<file path="src/rtl/dm_lsu_pkg.sv">
// Shared types for the data-memory load/store unit: opcodes, exception codes,
// FSM states and the store-classification helper.
package dm_lsu_pkg;

  typedef enum logic [2:0] {
    LW  = 3'd0,
    LH  = 3'd1,
    LHU = 3'd2,
    LB  = 3'd3,
    LBU = 3'd4,
    SW  = 3'd5,
    SH  = 3'd6,
    SB  = 3'd7
  } op_e;

  typedef enum logic [1:0] {
    EXC_NONE = 2'd0,
    EXC_ADEL = 2'd1,
    EXC_ADES = 2'd2
  } exc_e;

  typedef enum logic [1:0] {
    IDLE   = 2'd0,
    ACCESS = 2'd1,
    RESP   = 2'd2
  } state_e;

  function automatic logic is_store(op_e op);
    return (op == SW) || (op == SH) || (op == SB);
  endfunction

endpackage

</file>
<file path="src/rtl/dm_lsu_if.sv">
// CPU request/response channel plus byte-enabled data-memory port of the LSU.
// slave = the LSU itself, master = the CPU pipeline and memory around it.
interface dm_lsu_if #(
  parameter int ADDR_W = 32,
  parameter int DATA_W = 32
);
  import dm_lsu_pkg::*;

  logic              req_valid;
  logic              req_ready;
  op_e               req_op;
  logic [ADDR_W-1:0] req_addr;
  logic [DATA_W-1:0] req_wdata;
  logic [31:0]       req_pc;

  logic [ADDR_W-1:0] dm_a;
  logic [DATA_W-1:0] dm_wd;
  logic [3:0]        dm_write;
  logic [31:0]       dm_pc;
  logic [DATA_W-1:0] dm_rd;

  logic              rsp_valid;
  logic              rsp_ready;
  logic [DATA_W-1:0] rsp_rdata;
  exc_e              rsp_exc;
  logic [ADDR_W-1:0] rsp_badaddr;

  modport slave (
    input  req_valid, req_op, req_addr, req_wdata, req_pc, dm_rd, rsp_ready,
    output req_ready, dm_a, dm_wd, dm_write, dm_pc,
           rsp_valid, rsp_rdata, rsp_exc, rsp_badaddr
  );

  modport master (
    output req_valid, req_op, req_addr, req_wdata, req_pc, dm_rd, rsp_ready,
    input  req_ready, dm_a, dm_wd, dm_write, dm_pc,
           rsp_valid, rsp_rdata, rsp_exc, rsp_badaddr
  );

endinterface

</file>
<file path="src/rtl/dm_lsu_lane.sv">
// Byte-lane steering: store enables/replication, load extraction/extension,
// and the alignment check, all purely combinational.
module dm_lsu_lane
  import dm_lsu_pkg::*;
(
  input  op_e         i_op,
  input  logic [1:0]  i_lane,
  input  logic [31:0] i_wdata,
  input  logic [31:0] i_rd,
  output logic [3:0]  o_be,
  output logic [31:0] o_wd,
  output logic [31:0] o_ldata,
  output logic        o_misalign
);

  logic [7:0]  w_byte;
  logic [15:0] w_half;

  assign w_byte = i_rd[8*i_lane +: 8];
  assign w_half = i_lane[1] ? i_rd[31:16] : i_rd[15:0];

  always_comb begin
    o_be       = 4'b0000;
    o_wd       = i_wdata;
    o_ldata    = i_rd;
    o_misalign = 1'b0;
    case (i_op)
      LW:  o_misalign = (i_lane != 2'b00);
      LH:  begin
        o_misalign = i_lane[0];
        o_ldata    = {{16{w_half[15]}}, w_half};
      end
      LHU: begin
        o_misalign = i_lane[0];
        o_ldata    = {16'h0000, w_half};
      end
      LB:  o_ldata = {{24{w_byte[7]}}, w_byte};
      LBU: o_ldata = {24'h000000, w_byte};
      SW:  begin
        o_misalign = (i_lane != 2'b00);
        o_be       = 4'b1111;
      end
      SH:  begin
        o_misalign = i_lane[0];
        o_be       = 4'b0011 << i_lane;
        o_wd       = {2{i_wdata[15:0]}};
      end
      SB:  begin
        o_be = 4'b0001 << i_lane;
        o_wd = {4{i_wdata[7:0]}};
      end
      default: o_be = 4'b0000;
    endcase
  end

endmodule

</file>
<file path="src/rtl/dm_lsu.sv">
// Load/store unit: one request in flight, IDLE -> ACCESS -> RESP, misaligned
// requests skip ACCESS and answer with an address-error response.
module dm_lsu
  import dm_lsu_pkg::*;
#(
  parameter int ADDR_W = 32,
  parameter int DATA_W = 32
) (
  input logic     clk,
  input logic     rst,
  dm_lsu_if.slave bus
);

  state_e            r_state;
  op_e               r_op;
  logic [1:0]        r_lane;
  logic [ADDR_W-1:0] r_dm_a;
  logic [DATA_W-1:0] r_dm_wd;
  logic [3:0]        r_dm_write;
  logic [31:0]       r_dm_pc;
  logic              r_rsp_valid;
  logic [DATA_W-1:0] r_rsp_rdata;
  exc_e              r_rsp_exc;
  logic [ADDR_W-1:0] r_rsp_badaddr;

  logic        w_req_ready;
  logic        w_accept;
  logic        w_in_access;
  op_e         w_op;
  logic [1:0]  w_lane;
  logic [3:0]  w_be;
  logic [31:0] w_wd;
  logic [31:0] w_ldata;
  logic        w_misalign;

  assign w_req_ready = (r_state == IDLE) || ((r_state == RESP) && bus.rsp_ready);
  assign w_accept    = bus.req_valid && w_req_ready;
  assign w_in_access = (r_state == ACCESS);

  // No accept can happen during ACCESS, so one lane unit serves both the
  // incoming request (store side) and the latched one (load side).
  assign w_op   = w_in_access ? r_op : bus.req_op;
  assign w_lane = w_in_access ? r_lane : bus.req_addr[1:0];

  dm_lsu_lane u_lane (
    .i_op       (w_op),
    .i_lane     (w_lane),
    .i_wdata    (bus.req_wdata),
    .i_rd       (bus.dm_rd),
    .o_be       (w_be),
    .o_wd       (w_wd),
    .o_ldata    (w_ldata),
    .o_misalign (w_misalign)
  );

  always_ff @(posedge clk or negedge rst) begin
    if (!rst) begin
      r_state       <= IDLE;
      r_op          <= LW;
      r_lane        <= 2'b00;
      r_dm_a        <= '0;
      r_dm_wd       <= '0;
      r_dm_write    <= 4'b0000;
      r_dm_pc       <= '0;
      r_rsp_valid   <= 1'b0;
      r_rsp_rdata   <= '0;
      r_rsp_exc     <= EXC_NONE;
      r_rsp_badaddr <= '0;
    end else begin
      case (r_state)
        ACCESS: begin
          r_dm_write  <= 4'b0000;
          r_rsp_rdata <= is_store(r_op) ? '0 : w_ldata;
          r_rsp_valid <= 1'b1;
          r_state     <= RESP;
        end
        RESP: begin
          if (bus.rsp_ready && !bus.req_valid) begin
            r_rsp_valid <= 1'b0;
            r_state     <= IDLE;
          end
        end
        default: ;
      endcase

      // Accept overrides the RESP bookkeeping above for back-to-back issue.
      if (w_accept) begin
        r_op        <= bus.req_op;
        r_lane      <= bus.req_addr[1:0];
        r_rsp_rdata <= '0;
        if (w_misalign) begin
          r_rsp_valid   <= 1'b1;
          r_rsp_exc     <= is_store(bus.req_op) ? EXC_ADES : EXC_ADEL;
          r_rsp_badaddr <= bus.req_addr;
          r_state       <= RESP;
        end else begin
          r_rsp_valid   <= 1'b0;
          r_rsp_exc     <= EXC_NONE;
          r_rsp_badaddr <= '0;
          r_dm_a        <= {bus.req_addr[ADDR_W-1:2], 2'b00};
          r_dm_wd       <= w_wd;
          r_dm_write    <= w_be;
          r_dm_pc       <= bus.req_pc;
          r_state       <= ACCESS;
        end
      end
    end
  end

  assign bus.req_ready   = w_req_ready;
  assign bus.dm_a        = r_dm_a;
  assign bus.dm_wd       = r_dm_wd;
  assign bus.dm_write    = r_dm_write;
  assign bus.dm_pc       = r_dm_pc;
  assign bus.rsp_valid   = r_rsp_valid;
  assign bus.rsp_rdata   = r_rsp_rdata;
  assign bus.rsp_exc     = r_rsp_exc;
  assign bus.rsp_badaddr = r_rsp_badaddr;

endmodule

</file>
<file path="src/flat_wrapper.sv">
// flat-port wrapper written by rule: the top's interface ports become plain ports
module dm_lsu_flat import dm_lsu_pkg::*;
#(
  parameter int ADDR_W = 32,
  parameter int DATA_W = 32
)
  (clk, rst, bus_req_valid, bus_req_op, bus_req_addr, bus_req_wdata, bus_req_pc, bus_dm_rd, bus_rsp_ready, bus_req_ready, bus_dm_a, bus_dm_wd, bus_dm_write, bus_dm_pc, bus_rsp_valid, bus_rsp_rdata, bus_rsp_exc, bus_rsp_badaddr);
  dm_lsu_if #(.ADDR_W(ADDR_W), .DATA_W(DATA_W)) bus_i ();
  input logic clk;
  input logic rst;
  input wire logic [$bits(bus_i.req_valid)-1:0] bus_req_valid;
  input wire logic [$bits(bus_i.req_op)-1:0] bus_req_op;
  input wire logic [$bits(bus_i.req_addr)-1:0] bus_req_addr;
  input wire logic [$bits(bus_i.req_wdata)-1:0] bus_req_wdata;
  input wire logic [$bits(bus_i.req_pc)-1:0] bus_req_pc;
  input wire logic [$bits(bus_i.dm_rd)-1:0] bus_dm_rd;
  input wire logic [$bits(bus_i.rsp_ready)-1:0] bus_rsp_ready;
  output wire logic [$bits(bus_i.req_ready)-1:0] bus_req_ready;
  output wire logic [$bits(bus_i.dm_a)-1:0] bus_dm_a;
  output wire logic [$bits(bus_i.dm_wd)-1:0] bus_dm_wd;
  output wire logic [$bits(bus_i.dm_write)-1:0] bus_dm_write;
  output wire logic [$bits(bus_i.dm_pc)-1:0] bus_dm_pc;
  output wire logic [$bits(bus_i.rsp_valid)-1:0] bus_rsp_valid;
  output wire logic [$bits(bus_i.rsp_rdata)-1:0] bus_rsp_rdata;
  output wire logic [$bits(bus_i.rsp_exc)-1:0] bus_rsp_exc;
  output wire logic [$bits(bus_i.rsp_badaddr)-1:0] bus_rsp_badaddr;
  assign bus_i.req_valid = bus_req_valid;
  assign bus_i.req_op = bus_req_op;
  assign bus_i.req_addr = bus_req_addr;
  assign bus_i.req_wdata = bus_req_wdata;
  assign bus_i.req_pc = bus_req_pc;
  assign bus_i.dm_rd = bus_dm_rd;
  assign bus_i.rsp_ready = bus_rsp_ready;
  assign bus_req_ready = bus_i.req_ready;
  assign bus_dm_a = bus_i.dm_a;
  assign bus_dm_wd = bus_i.dm_wd;
  assign bus_dm_write = bus_i.dm_write;
  assign bus_dm_pc = bus_i.dm_pc;
  assign bus_rsp_valid = bus_i.rsp_valid;
  assign bus_rsp_rdata = bus_i.rsp_rdata;
  assign bus_rsp_exc = bus_i.rsp_exc;
  assign bus_rsp_badaddr = bus_i.rsp_badaddr;
  dm_lsu #(.ADDR_W(ADDR_W), .DATA_W(DATA_W)) u_core (.clk(clk), .rst(rst), .bus(bus_i));
endmodule
</file>
<file path="config.mk">
export PLATFORM = ihp-sg13g2
export DESIGN_NAME = dm_lsu_flat
export DESIGN_NICKNAME = d
export VERILOG_FILES = /design/src/rtl/dm_lsu_pkg.sv /design/src/rtl/dm_lsu_if.sv /design/src/rtl/dm_lsu_lane.sv /design/src/rtl/dm_lsu.sv /design/src/flat_wrapper.sv
export SDC_FILE = /design/constraint.sdc
export NUM_CORES = 1
export LEC_CHECK = 0
export BUFFER_PORTS_ARGS = -buffer_cell sg13g2_buf_2
export CAP_MARGIN = 0
export CORE_UTILIZATION = 30
export CTS_BUF_LIST = sg13g2_buf_8
export DETAILED_ROUTE_END_ITERATION = 6
export GPL_TIMING_DRIVEN = 0
export PLACE_DENSITY = 0.59
export SETUP_SLACK_MARGIN = 0.2
export SYNTH_ARGS = -nofsm -noshare
export SYNTH_HDL_FRONTEND = slang
export SYNTH_HIERARCHICAL = 1
export SYNTH_SLANG_ARGS = --single-unit
</file>
<file path="constraint.sdc">
create_clock -name clk -period 2.25 [get_ports clk]
set_clock_uncertainty 0.15 [all_clocks]
set_input_delay 0 -clock clk [delete_from_list [all_inputs] [get_ports clk]]
set_output_delay 0 -clock clk [all_outputs]
set_load 0.02 [all_outputs]
</file>
==> flow_summary.yaml, run 1 <==
power:
  power.share.switching_pct: 28.5
  net-switching-power_mw: 4.31
  power.leakage_nw: 1900
  power_density_nw_per_um2: 645
  power_frac_seq_pct: 43.8
  max-vdd-ir-drop_mv: 5.70
  power_frac_comb_pct: 39.2
  share_clk_of_total_power_pct: 17.1
  internal_power_mw: 10.8
  power_mw: 15.1
status:
  failed_checks: "fanout limit, setup timing"
  run_status: "complete, but fails checks"
timing:
  rsz_0062_raised_after_global_routing: "true"
  setup_slack_ns: -0.00669
  max_fanout_violation_count: 1
  final-hold-violation-count: 0
  report.final.setup_viol: 2
  timing.max_slew.rel_slack_pct: 87.2
  maxSlewViolCount: 0
  worstMarginPinSlew_ns: 0.320
  fin_tns_setup_ns: -0.0113
  final.period_utilization_pct: 100
  max_freq_ghz: 0.443
  period_needed_ns: 2.26
synthesis:
  synth_cell_type_count: 32
  largest_family_of_logic_cells_by_synthesized_area: "multiplexers"
  yosys.area.top_type_share_pct: 55.0
  synth.top_cells.by_area: "sg13g2_dfrbpq_1 55%, sg13g2_mux2_1 20%, sg13g2_nand3_1 3.6%"
  yosys_warnings: 5
  synth_compound_area_share_pct: 7.05
  synth_top_cell_by_area: "sg13g2_dfrbpq_1"
  yosys.area_share.xor_xnor_pct: 0.0952
  muxShareOfSynthArea_pct: 20.1
  yosys_register_bits: 171
  synth_simple_gate_area_share_pct: 11.8
  mappedNetlistArea_um2: 15200
  syn_avg_cell_area_um2: 20.9
  synth_instances: 730
  ys_seq_area_share_pct: 55.0
floorplan:
  placementRows: 59
  dieWidth_um: 260
  num_ports: 303
  well_tap_count: 0
  coreArea_um2: 50200
  die-area_um2: 67800
  initial_utilization_pct: 30.4
  dieHeight_um: 260
cts:
  cts_tree: "built"
  numClockSinks: 171
  clock_transition_at_the_register_clock_pins_on_the_worst_setup_and_hold_paths_after_cts_ns: 0.03
  clockBufferDepth: 3
  ctsRootBufferMaster: "sg13g2_buf_8"
  cts_made_buffers: 49
  worstSkewPairLatency_ns: 0.31
  htree_levels: 5
detailed_routing:
  detail_route.first_pass.iterations: 5
  via_total_after_detailed_routing: 7774
  drc: 0
  totalWireLength_um: 46200
  wl_per_cell_um: 34.2
  post_drt_via_cell_ratio: 5.75
  first_iter_violations: 386
  drtAntennaViolNets: 0
setup_path:
  ff_to_ff_start: "u_core/r_state[1]$_DFFE_PN0P_"
  cp-endpoint: "u_core/bus.dm_pc[24]$_DFFE_PN0P_"
  worst_reg_to_reg_cells: 20
  timing_worst_setup_path_type: "reg2reg"
  worst-path-max-fanout: 8
  critPathLaunchType: "flop"
  data_required_time_of_the_critical_path_ns: 2.28
  regToRegSetupSlack_ns: -0.007
  crit_arrival_ns: 2.29
  worst_setup_path_startpoint: "u_core/r_state[1]$_DFFE_PN0P_"
  r2r_end: "u_core/bus.dm_pc[24]$_DFFE_PN0P_"
  setup.worst_path.end_class: "flop"
run:
  cap_violations: 0
global_routing:
  grt_start_max_net_pins: 17
  grt_pass1_vias: 8296
  grt_antenna_before_repair: 0
  globalRoute.totalOverflow: 0
  grt_util_all_layers_pct: 8.74
  global_route_wire_length_before_repair_um: 67100
finish:
  antenna_cells_inserted: 0
  most-common-layout-cells: "328 x sg13g2_buf_2, 169 x sg13g2_dfrbpq_1, 164 x sg13g2_mux2_1, 133 x sg13g2_dlygate4sd3_1, 102 x sg13g2_buf_1"
  drive_above_1_share_pct: 34.2
  final.fill_count: 2846
  number_of_nets_in_the_layout: 1478
  final-instance-count-excl-fill: 1352
  areaGrowthSynthToFinish_pct: 54.0
  final_core_utilization_pct: 46.7
  mostFrequentLayoutCell: "sg13g2_buf_2"
place:
  io_buffer_count: 300
  gp_routability_congestion: 0.584
  place.detailed.hpwl_um: 34000
  dp.cells: 1108
hold_path:
  hold_path_start: "bus_rsp_ready"
  worst_hold_path_type: "in2reg"
==> critical path: stages, from the launching register on <==
cell             delay (ns)
sg13g2_dfrbpq_2        0.19
sg13g2_nand2b_2        0.13
sg13g2_buf_8           0.10
sg13g2_buf_16          0.07
sg13g2_mux2_1          0.15
sg13g2_buf_8           0.09
sg13g2_buf_16          0.07
sg13g2_buf_16          0.07
sg13g2_buf_16          0.07
sg13g2_inv_8           0.02
sg13g2_o21ai_1         0.05
sg13g2_a221oi_1        0.18
sg13g2_buf_4           0.15
sg13g2_nor3_2          0.04
sg13g2_buf_8           0.08
sg13g2_buf_16          0.08
sg13g2_buf_1           0.08
sg13g2_buf_8           0.08
sg13g2_buf_8           0.08
sg13g2_buf_16          0.08
sg13g2_mux2_1          0.14
==> per-layer routing <==
metal   up-vias  wire, um  track usage [%]
Metal1     3929         -                -
Metal5        -        18                0
Metal3      152     21500             14.7
Metal2     3691     23700             20.8
Metal4        2       931           0.0699
==> final cells by class <==
class	count	area [um^2]	area share [%]
sequential	171	8380	35.7
timing repair buffer	561	6680	28.5
multi-input combinational	485	6010	25.6
clock buffer	49	1160	4.93
buffer	69	1120	4.77
clock inverter	11	59.9	0.255
inverter	4	38.1	0.162
tie	2	14.5	0.0619
==> flip-flops by register name (all words and copies together), names as in the netlist <==
signal and flops:
u_core/bus.dm_pc 32, u_core/bus.rsp_badaddr 32, u_core/r_op 3, u_core/r_state 2, u_core/bus.dm_wd 32, u_core/bus.rsp_exc 2
u_core/bus.dm_a 30, u_core/bus.dm_write 4, u_core/bus.rsp_rdata 32, u_core/r_lane 2
==> through the flow <==
step | worst slack, ns | hold slack (ns) | instance area (um^2)
after floorplan | 0.224 | -0.0530 | 15300
after global placement | -0.405 | 0.0363 | 18000
after detailed placement | -1.59 | 0.0360 | 18500
after CTS | 0.00800 | -0.273 | 23000
after global routing | -0.0807 | 0.0296 | 23500
final | -0.00669 | 0.0480 | 23500
==> timing repair <==
action	in CTS	in global routing
hold endpoints to repair	165	2
hold buffers	131	2
setup buffers	30	21
gates resized for setup	116	38
pin swaps	5	11
endpoints found under the setup margin	166	152
==> logic make-up after synthesis <==
family,after synthesis
AOI/OAI and AO/OA,109
xor gates and xnor gates,1
buffers and inverters,73
DFF,171
muxes,168
other,1
and+or+nand+nor,207
==> how the worst min path moves through the flow <==
| stage | depth (start not counted) | to |
|---|---|---|
| floorplan | 0 | u_core/bus.dm_a[10]$_DFFE_PN0P_ |
| global placement | 3 | u_core/r_state[1]$_DFFE_PN0P_ |
| detailed placement | 3 | u_core/r_state[1]$_DFFE_PN0P_ |
| CTS | 2 | u_core/bus.dm_pc[27]$_DFFE_PN0P_ |
| global route | 6 | u_core/bus.rsp_rdata[2]$_DFFE_PN0P_ |
| finish | 5 | u_core/bus.rsp_badaddr[31]$_DFFE_PN0P_ |
==> cells in the mapped netlist, drive strengths merged <==
library cell / instances
dfrbpq: 171
mux2: 167
buf: 69
nand3: 60
a21oi: 57
nand2: 50
and2: 45
o21ai: 28
a21o: 21
nor2: 16
nor2b: 16
nor4: 7
nand2b: 6
inv: 4
a22oi: 2
nor3: 2
or2: 2
a221oi: 1
and3: 1
mux4: 1
nand3b: 1
nand4: 1
tielo: 1
xnor2: 1
==> power groups by stage <==
stage	Combinational [mW]	Clock (mW)	Sequential, mW
3_3_place_gp	4.83	0	6.64
5_1_grt	6.31	2.76	6.74
3_5_place_dp	4.99	0	6.64
4_1_cts	5.74	2.62	6.61
6_report	5.93	2.58	6.63
2_1_floorplan	2.19	0	7.34
Note: power is estimated with default switching activity, not from simulation.
==> run 2, diff against run 1 <==
--- a/config.mk
+++ b/config.mk
@@ -17,3 +17,4 @@
 export SYNTH_HDL_FRONTEND = slang
 export SYNTH_HIERARCHICAL = 1
 export SYNTH_SLANG_ARGS = --single-unit
+export TNS_END_PERCENT = 1
==> constraint.sdc (replaced) <==
create_clock -name clk -period 2.69 [get_ports clk]
set_clock_uncertainty 0.15 [all_clocks]
set_input_delay 0 -clock clk [delete_from_list [all_inputs] [get_ports clk]]
set_output_delay 0 -clock clk [all_outputs]
set_load 0.02 [all_outputs]
==> run 2 against run 1 <==
Compared with the run above: the run ends with fanout limit unresolved; critical endpoint is now u_core/bus.dm_pc[1]$_DFFE_PN0P_; sequential share of layout area is 2.0 points higher; critical path type unchanged; first-iteration DRC count shrank 15%; largest power group unchanged; non-clock buffer count shrank 37; global-route usage hardly changed; critical path depth decreased by 2; via count fell by 1.9%.
==> flow_summary.yaml, run 2 (same netlist as run 1, synthesis figures left out) <==
setup_path:
  crit_arrival_ns: 2.50
  cpPeakStageDelay_ns: 0.23
  timing_worst_setup_path_type: "reg2reg"
  cp_slowest_cell: "sg13g2_mux2_1"
  critPathLaunchType: "flop"
  worst-path-max-fanout: 8
  critical_path.most_common_cell: "sg13g2_buf_4"
  worst_path_dominant_cell_family: "buffers and inverters"
  worst_reg_to_reg_cells: 18
  data_required_time_of_the_critical_path_ns: 2.71
  crit_chain: "nand2b_1, buf_2, buf_4, mux2_1, buf_4, buf_4, buf_2, buf_4, inv_1, o21ai_1, a221oi_1, buf_4, nor3_2, buf_8, buf_16, buf_8, buf_1, mux2_1"
  crit_buf_inv: 12
  setup.worst_path.end_class: "flop"
  critical_path_depth: 18
timing:
  max_freq_ghz: 0.404
  final-hold-violation-count: 0
  rsz_0062_raised_after_global_routing: "true"
  max_fanout_violation_count: 1
  timing.max_slew.rel_slack_pct: 82.0
  maxSlewViolCount: 0
  report.final.setup_viol: 0
  final.period_utilization_pct: 91.9
  period_needed_ns: 2.47
  worstMarginPinSlew_ns: 0.451
place:
  gp_routability_congestion: 0.597
  place.detailed.hpwl_um: 34500
  io_buffer_count: 300
  detailed_place.area_um2: 18500
  dp.cells: 1110
floorplan:
  die-area_um2: 67800
  coreArea_um2: 50200
  dieHeight_um: 260
  initial_utilization_pct: 30.4
  dieWidth_um: 260
  num_ports: 303
  well_tap_count: 0
  placementRows: 59
detailed_routing:
  via_total_after_detailed_routing: 7630
  wl_per_cell_um: 34.9
  totalWireLength_um: 45900
  first_iter_violations: 328
  post_drt_via_cell_ratio: 5.80
  detail_route.first_pass.iterations: 5
  drc: 0
  drtAntennaViolNets: 0
finish:
  most-common-layout-cells: "327 x sg13g2_buf_2, 169 x sg13g2_dfrbpq_1, 167 x sg13g2_mux2_1, 138 x sg13g2_dlygate4sd3_1, 98 x sg13g2_buf_1"
  number_of_nets_in_the_layout: 1441
  mostFrequentLayoutCell: "sg13g2_buf_2"
  areaGrowthSynthToFinish_pct: 45.7
  drive_above_1_share_pct: 31.3
  antenna_cells_inserted: 0
  multi_input_comb_area_um2: 5960
  storage_element_area_um2: 8380
  final_core_utilization_pct: 44.2
  final-instance-count-excl-fill: 1315
  post-route-cell-area_um2: 22200
  final.fill_count: 2909
power:
  power.leakage_nw: 1950
  power_density_nw_per_um2: 546
  max-vdd-ir-drop_mv: 10.4
global_routing:
  grt_pass1_vias: 8156
  globalRoute.totalOverflow: 0
  grt_util_all_layers_pct: 8.70
  grt_start_max_net_pins: 17
  global_route_wire_length_before_repair_um: 66300
  grt_antenna_before_repair: 0
cts:
  ctsRootBufferMaster: "sg13g2_buf_8"
  htree_levels: 5
  cts_made_buffers: 49
  worstSkewPairLatency_ns: 0.30
  cts_tree: "built"
  clock_transition_at_the_register_clock_pins_on_the_worst_setup_and_hold_paths_after_cts_ns: 0.03
  clockBufferDepth: 3
  numClockSinks: 171
status:
  failed_checks: "fanout limit"
  run_status: "complete, but fails checks"
hold_path:
  hold_path_stages: 3
  worst_hold_path_type: "in2reg"
run:
  cap_violations: 0
==> run 2: final cells by class <==
class / count / area share, %
flip-flops and latches: 171 / 37.7
repair buffers: 524 / 25.8
plain buffers: 69 / 4.03
tie cells: 2 / 0.0654
inverters: 4 / 0.0981
multi-input cells: 485 / 26.8
clock buffers: 49 / 5.21
clock inverters: 11 / 0.270
==> run 2: repair_timing <==
| item | 4_1_cts | 5_1_grt |
|---|---|---|
| pin swaps | 1 | 2 |
| hold buffers | 138 | 0 |
| setup buffers | 3 | 4 |
| resized for setup | 27 | 8 |
| endpoints found under the setup margin | 139 | 108 |
| hold endpoints to repair | 166 | 0 |
==> run 2: report_power, final <==
part | switching, mW | internal (mW)
clock network | 0.818 | 1.35
registers | 0.417 | 5.13
logic | 2.27 | 2.13
==> run 2: tightest hold or removal path, cell delays in order <==
cell and delay [ns]:
sg13g2_dlygate4sd3_1 0.35, sg13g2_buf_2 0.07, sg13g2_mux2_1 0.08
==> run 2: stage by stage <==
step | worst slack, ns | setup TNS (ns) | hold WS (ns) | total power [mW]
floorplan | 0.619 | 0 | -0.0530 | 7.97
global placement | 0.000527 | 0 | 0.0366 | 9.59
detailed placement | -1.21 | -71.92 | 0.0365 | 9.74
CTS | 0.130 | 0 | 0.0634 | 12.1
global route | 0.100 | 0 | 0.0647 | 12.7
finish | 0.218 | 0 | 0.0978 | 12.1
==> run 2: path summary, 6_finish.rpt <==
path	from	end	slack (ns)
min in group asynchronous	rst	u_core/bus.rsp_badaddr[19]$_DFFE_PN0P_	0.16
hold reg to reg	u_core/bus.rsp_rdata[5]$_DFFE_PN0P_	u_core/bus.rsp_rdata[5]$_DFFE_PN0P_	0.15
setup / recovery	u_core/r_state[1]$_DFFE_PN0P_	u_core/bus.dm_pc[1]$_DFFE_PN0P_	0.22
max in group asynchronous	rst	u_core/bus.dm_pc[15]$_DFFE_PN0P_	1.64
hold / removal	bus_req_pc[19]	u_core/bus.dm_pc[19]$_DFFE_PN0P_	0.1
setup reg to reg	u_core/r_state[1]$_DFFE_PN0P_	u_core/bus.dm_pc[1]$_DFFE_PN0P_	0.22
==> run 2: routing by layer <==
metal	up-vias	wire length (um)	GRT usage, %
Metal4	2	841	0.0954
Metal5	-	21	0
Metal3	135	21700	14.6
Metal1	3851	-	-
Metal2	3642	23300	20.7
==> run 3, diff against run 2 <==
--- a/config.mk
+++ b/config.mk
@@ -7,11 +7,11 @@
 export LEC_CHECK = 0
 export BUFFER_PORTS_ARGS = -buffer_cell sg13g2_buf_2
 export CAP_MARGIN = 0
-export CORE_UTILIZATION = 30
+export CORE_UTILIZATION = 40
 export CTS_BUF_LIST = sg13g2_buf_8
 export DETAILED_ROUTE_END_ITERATION = 6
 export GPL_TIMING_DRIVEN = 0
-export PLACE_DENSITY = 0.59
+export PLACE_DENSITY = 0.73
 export SETUP_SLACK_MARGIN = 0.2
 export SYNTH_ARGS = -nofsm -noshare
 export SYNTH_HDL_FRONTEND = slang
==> run 3 against run 2 <==
Compared with the run above: the run still ends with fanout limit unresolved; non-clock buffer count grew 10; via count rose by 1.7%; wire length is 1.7% lower; sequential share of layout area shrank 0.36 points; clock-buffer cell count unchanged; flip-flop and latch count unchanged.
==> flow_summary.yaml, run 3 (same netlist as run 1, synthesis figures left out) <==
finish:
  drive_above_1_share_pct: 31.4
  post-route-cell-area_um2: 22400
  mostFrequentLayoutCell: "sg13g2_buf_2"
  areaGrowthSynthToFinish_pct: 47.1
  antenna_cells_inserted: 0
  most-common-layout-cells: "325 x sg13g2_buf_2, 169 x sg13g2_dfrbpq_1, 167 x sg13g2_mux2_1, 145 x sg13g2_dlygate4sd3_1, 99 x sg13g2_buf_1"
  number_of_nets_in_the_layout: 1451
  final-instance-count-excl-fill: 1325
timing:
  worstMarginPinSlew_ns: 0.466
  setup_slack_ns: 0.233
  final.period_utilization_pct: 91.3
  period_needed_ns: 2.46
  max_freq_ghz: 0.407
  timing.max_slew.rel_slack_pct: 81.4
  maxSlewViolCount: 0
  rsz_0062_raised_after_global_routing: "false"
  report.final.setup_viol: 0
  max_fanout_violation_count: 1
  final-hold-violation-count: 0
power:
  power_density_nw_per_um2: 544
  max-vdd-ir-drop_mv: 12.7
  power.leakage_nw: 1170
detailed_routing:
  drc: 0
  detail_route.first_pass.iterations: 5
  first_iter_violations: 509
  drtAntennaViolNets: 0
  totalWireLength_um: 45100
  post_drt_via_cell_ratio: 5.86
  via_total_after_detailed_routing: 7760
  wl_per_cell_um: 34.1
global_routing:
  grt_util_all_layers_pct: 10.9
  grt_pass1_vias: 8039
  global_route_wire_length_before_repair_um: 64800
  globalRoute.totalOverflow: 0
  grt_start_max_net_pins: 17
  grt_antenna_before_repair: 0
setup_path:
  data_required_time_of_the_critical_path_ns: 2.72
  timing_worst_setup_path_type: "reg2reg"
  crit_arrival_ns: 2.49
  worst-path-max-fanout: 8
  setup.worst_path.end_class: "flop"
  critPathLaunchType: "flop"
cts:
  clockBufferDepth: 3
  cts_made_buffers: 49
  numClockSinks: 171
  ctsRootBufferMaster: "sg13g2_buf_8"
  clock_transition_at_the_register_clock_pins_on_the_worst_setup_and_hold_paths_after_cts_ns: 0.03
  cts_tree: "built"
  worstSkewPairLatency_ns: 0.31
  htree_levels: 5
floorplan:
  coreArea_um2: 37600
  well_tap_count: 0
  die-area_um2: 53000
  num_ports: 303
  placementRows: 51
  initial_utilization_pct: 40.6
  dieHeight_um: 230
  dieWidth_um: 230
status:
  failed_checks: "fanout limit"
  run_status: "complete, but fails checks"
place:
  gp_routability_congestion: 0.571
  place_worst_setup_slack_ns: -1.11
  detailed_place.area_um2: 18500
  place.detailed.hpwl_um: 32200
  io_buffer_count: 300
  dp.cells: 1110
run:
  cap_violations: 0
hold_path:
  worst_hold_path_type: "in2async"
## run 3: worst paths after layout
| kind | slack, ns | to | startpoint | cells after the start |
|---|---|---|---|---|
| setup / recovery | 0.23 | u_core/bus.rsp_rdata[8]$_DFFE_PN0P_ | u_core/r_state[0]$_DFFE_PN0P_ | 12 |
| hold / removal | 0.06 | u_core/bus.rsp_badaddr[24]$_DFFE_PN0P_ | rst | 3 |
| setup reg to reg | 0.23 | u_core/bus.rsp_rdata[8]$_DFFE_PN0P_ | u_core/r_state[0]$_DFFE_PN0P_ | 12 |
| hold reg to reg | 0.15 | u_core/bus.rsp_rdata[8]$_DFFE_PN0P_ | u_core/bus.rsp_rdata[8]$_DFFE_PN0P_ | 2 |
| max in group asynchronous | 1.50 | u_core/bus.dm_wd[23]$_DFFE_PN0P_ | rst | 6 |
| min in group clk | 0.11 | u_core/bus.dm_pc[4]$_DFFE_PN0P_ | bus_req_pc[4] | 3 |
## run 3: per-stage QoR
step	hold WS, ns	total power, mW	setup TNS, ns	util, %
2_1_floorplan	-0.0530	7.97	0	-
3_3_place_gp	0.0332	9.50	0	47.8
3_5_place_dp	0.0411	9.69	-63.85	49.4
4_1_cts	0.0763	12.0	0	59.2
5_1_grt	0.0680	12.7	0	59.7
6_report	0.0603	12.2	0	59.7
## run 3: critical path, cell delays in order, from the launching register on
cell and delay, ns:
sg13g2_dfrbpq_2 0.21, sg13g2_nor2b_1 0.11, sg13g2_buf_4 0.12, sg13g2_buf_4 0.11
sg13g2_mux2_1 0.12, sg13g2_buf_8 0.08, sg13g2_buf_1 0.18, sg13g2_mux4_1 0.33
sg13g2_nor2_1 0.30, sg13g2_nor4_1 0.13, sg13g2_dlygate4sd3_1 0.41, sg13g2_nand3_1 0.04
sg13g2_a21oi_1 0.05
## run 3: timing repair
item,in CTS,in global routing
hold endpoints to repair,166,0
setup buffers,3,7
endpoints found under the setup margin,137,114
resized for setup,21,25
hold buffers,145,0
pin swaps,1,1
## run 3: power by group
group	switching [mW]	internal (mW)
combinational	2.29	2.20
clock	0.804	1.35
sequential	0.438	5.13
total	3.53	8.67
## run 3: metal layers
metal | part of all wire, % | vias up | global-route usage (%) | routed length (um)
Metal1 | - | 3859 | - | -
Metal5 | 0.022 | - | 0 | 10
Metal2 | 53 | 3707 | 27.2 | 23700
Metal3 | 45 | 192 | 17.2 | 20200
Metal4 | 2.6 | 2 | 0.140 | 1190
## run 3: area by class of cell
cell class / instances / area, um^2
tie: 2 / 14.5
fill: 1810 / 15200
clock buffer: 49 / 1160
timing repair buffer: 534 / 5890
clock inverter: 11 / 59.9
multi-input combinational: 485 / 5960
buffer: 69 / 927
sequential: 171 / 8380
inverter: 4 / 23.6
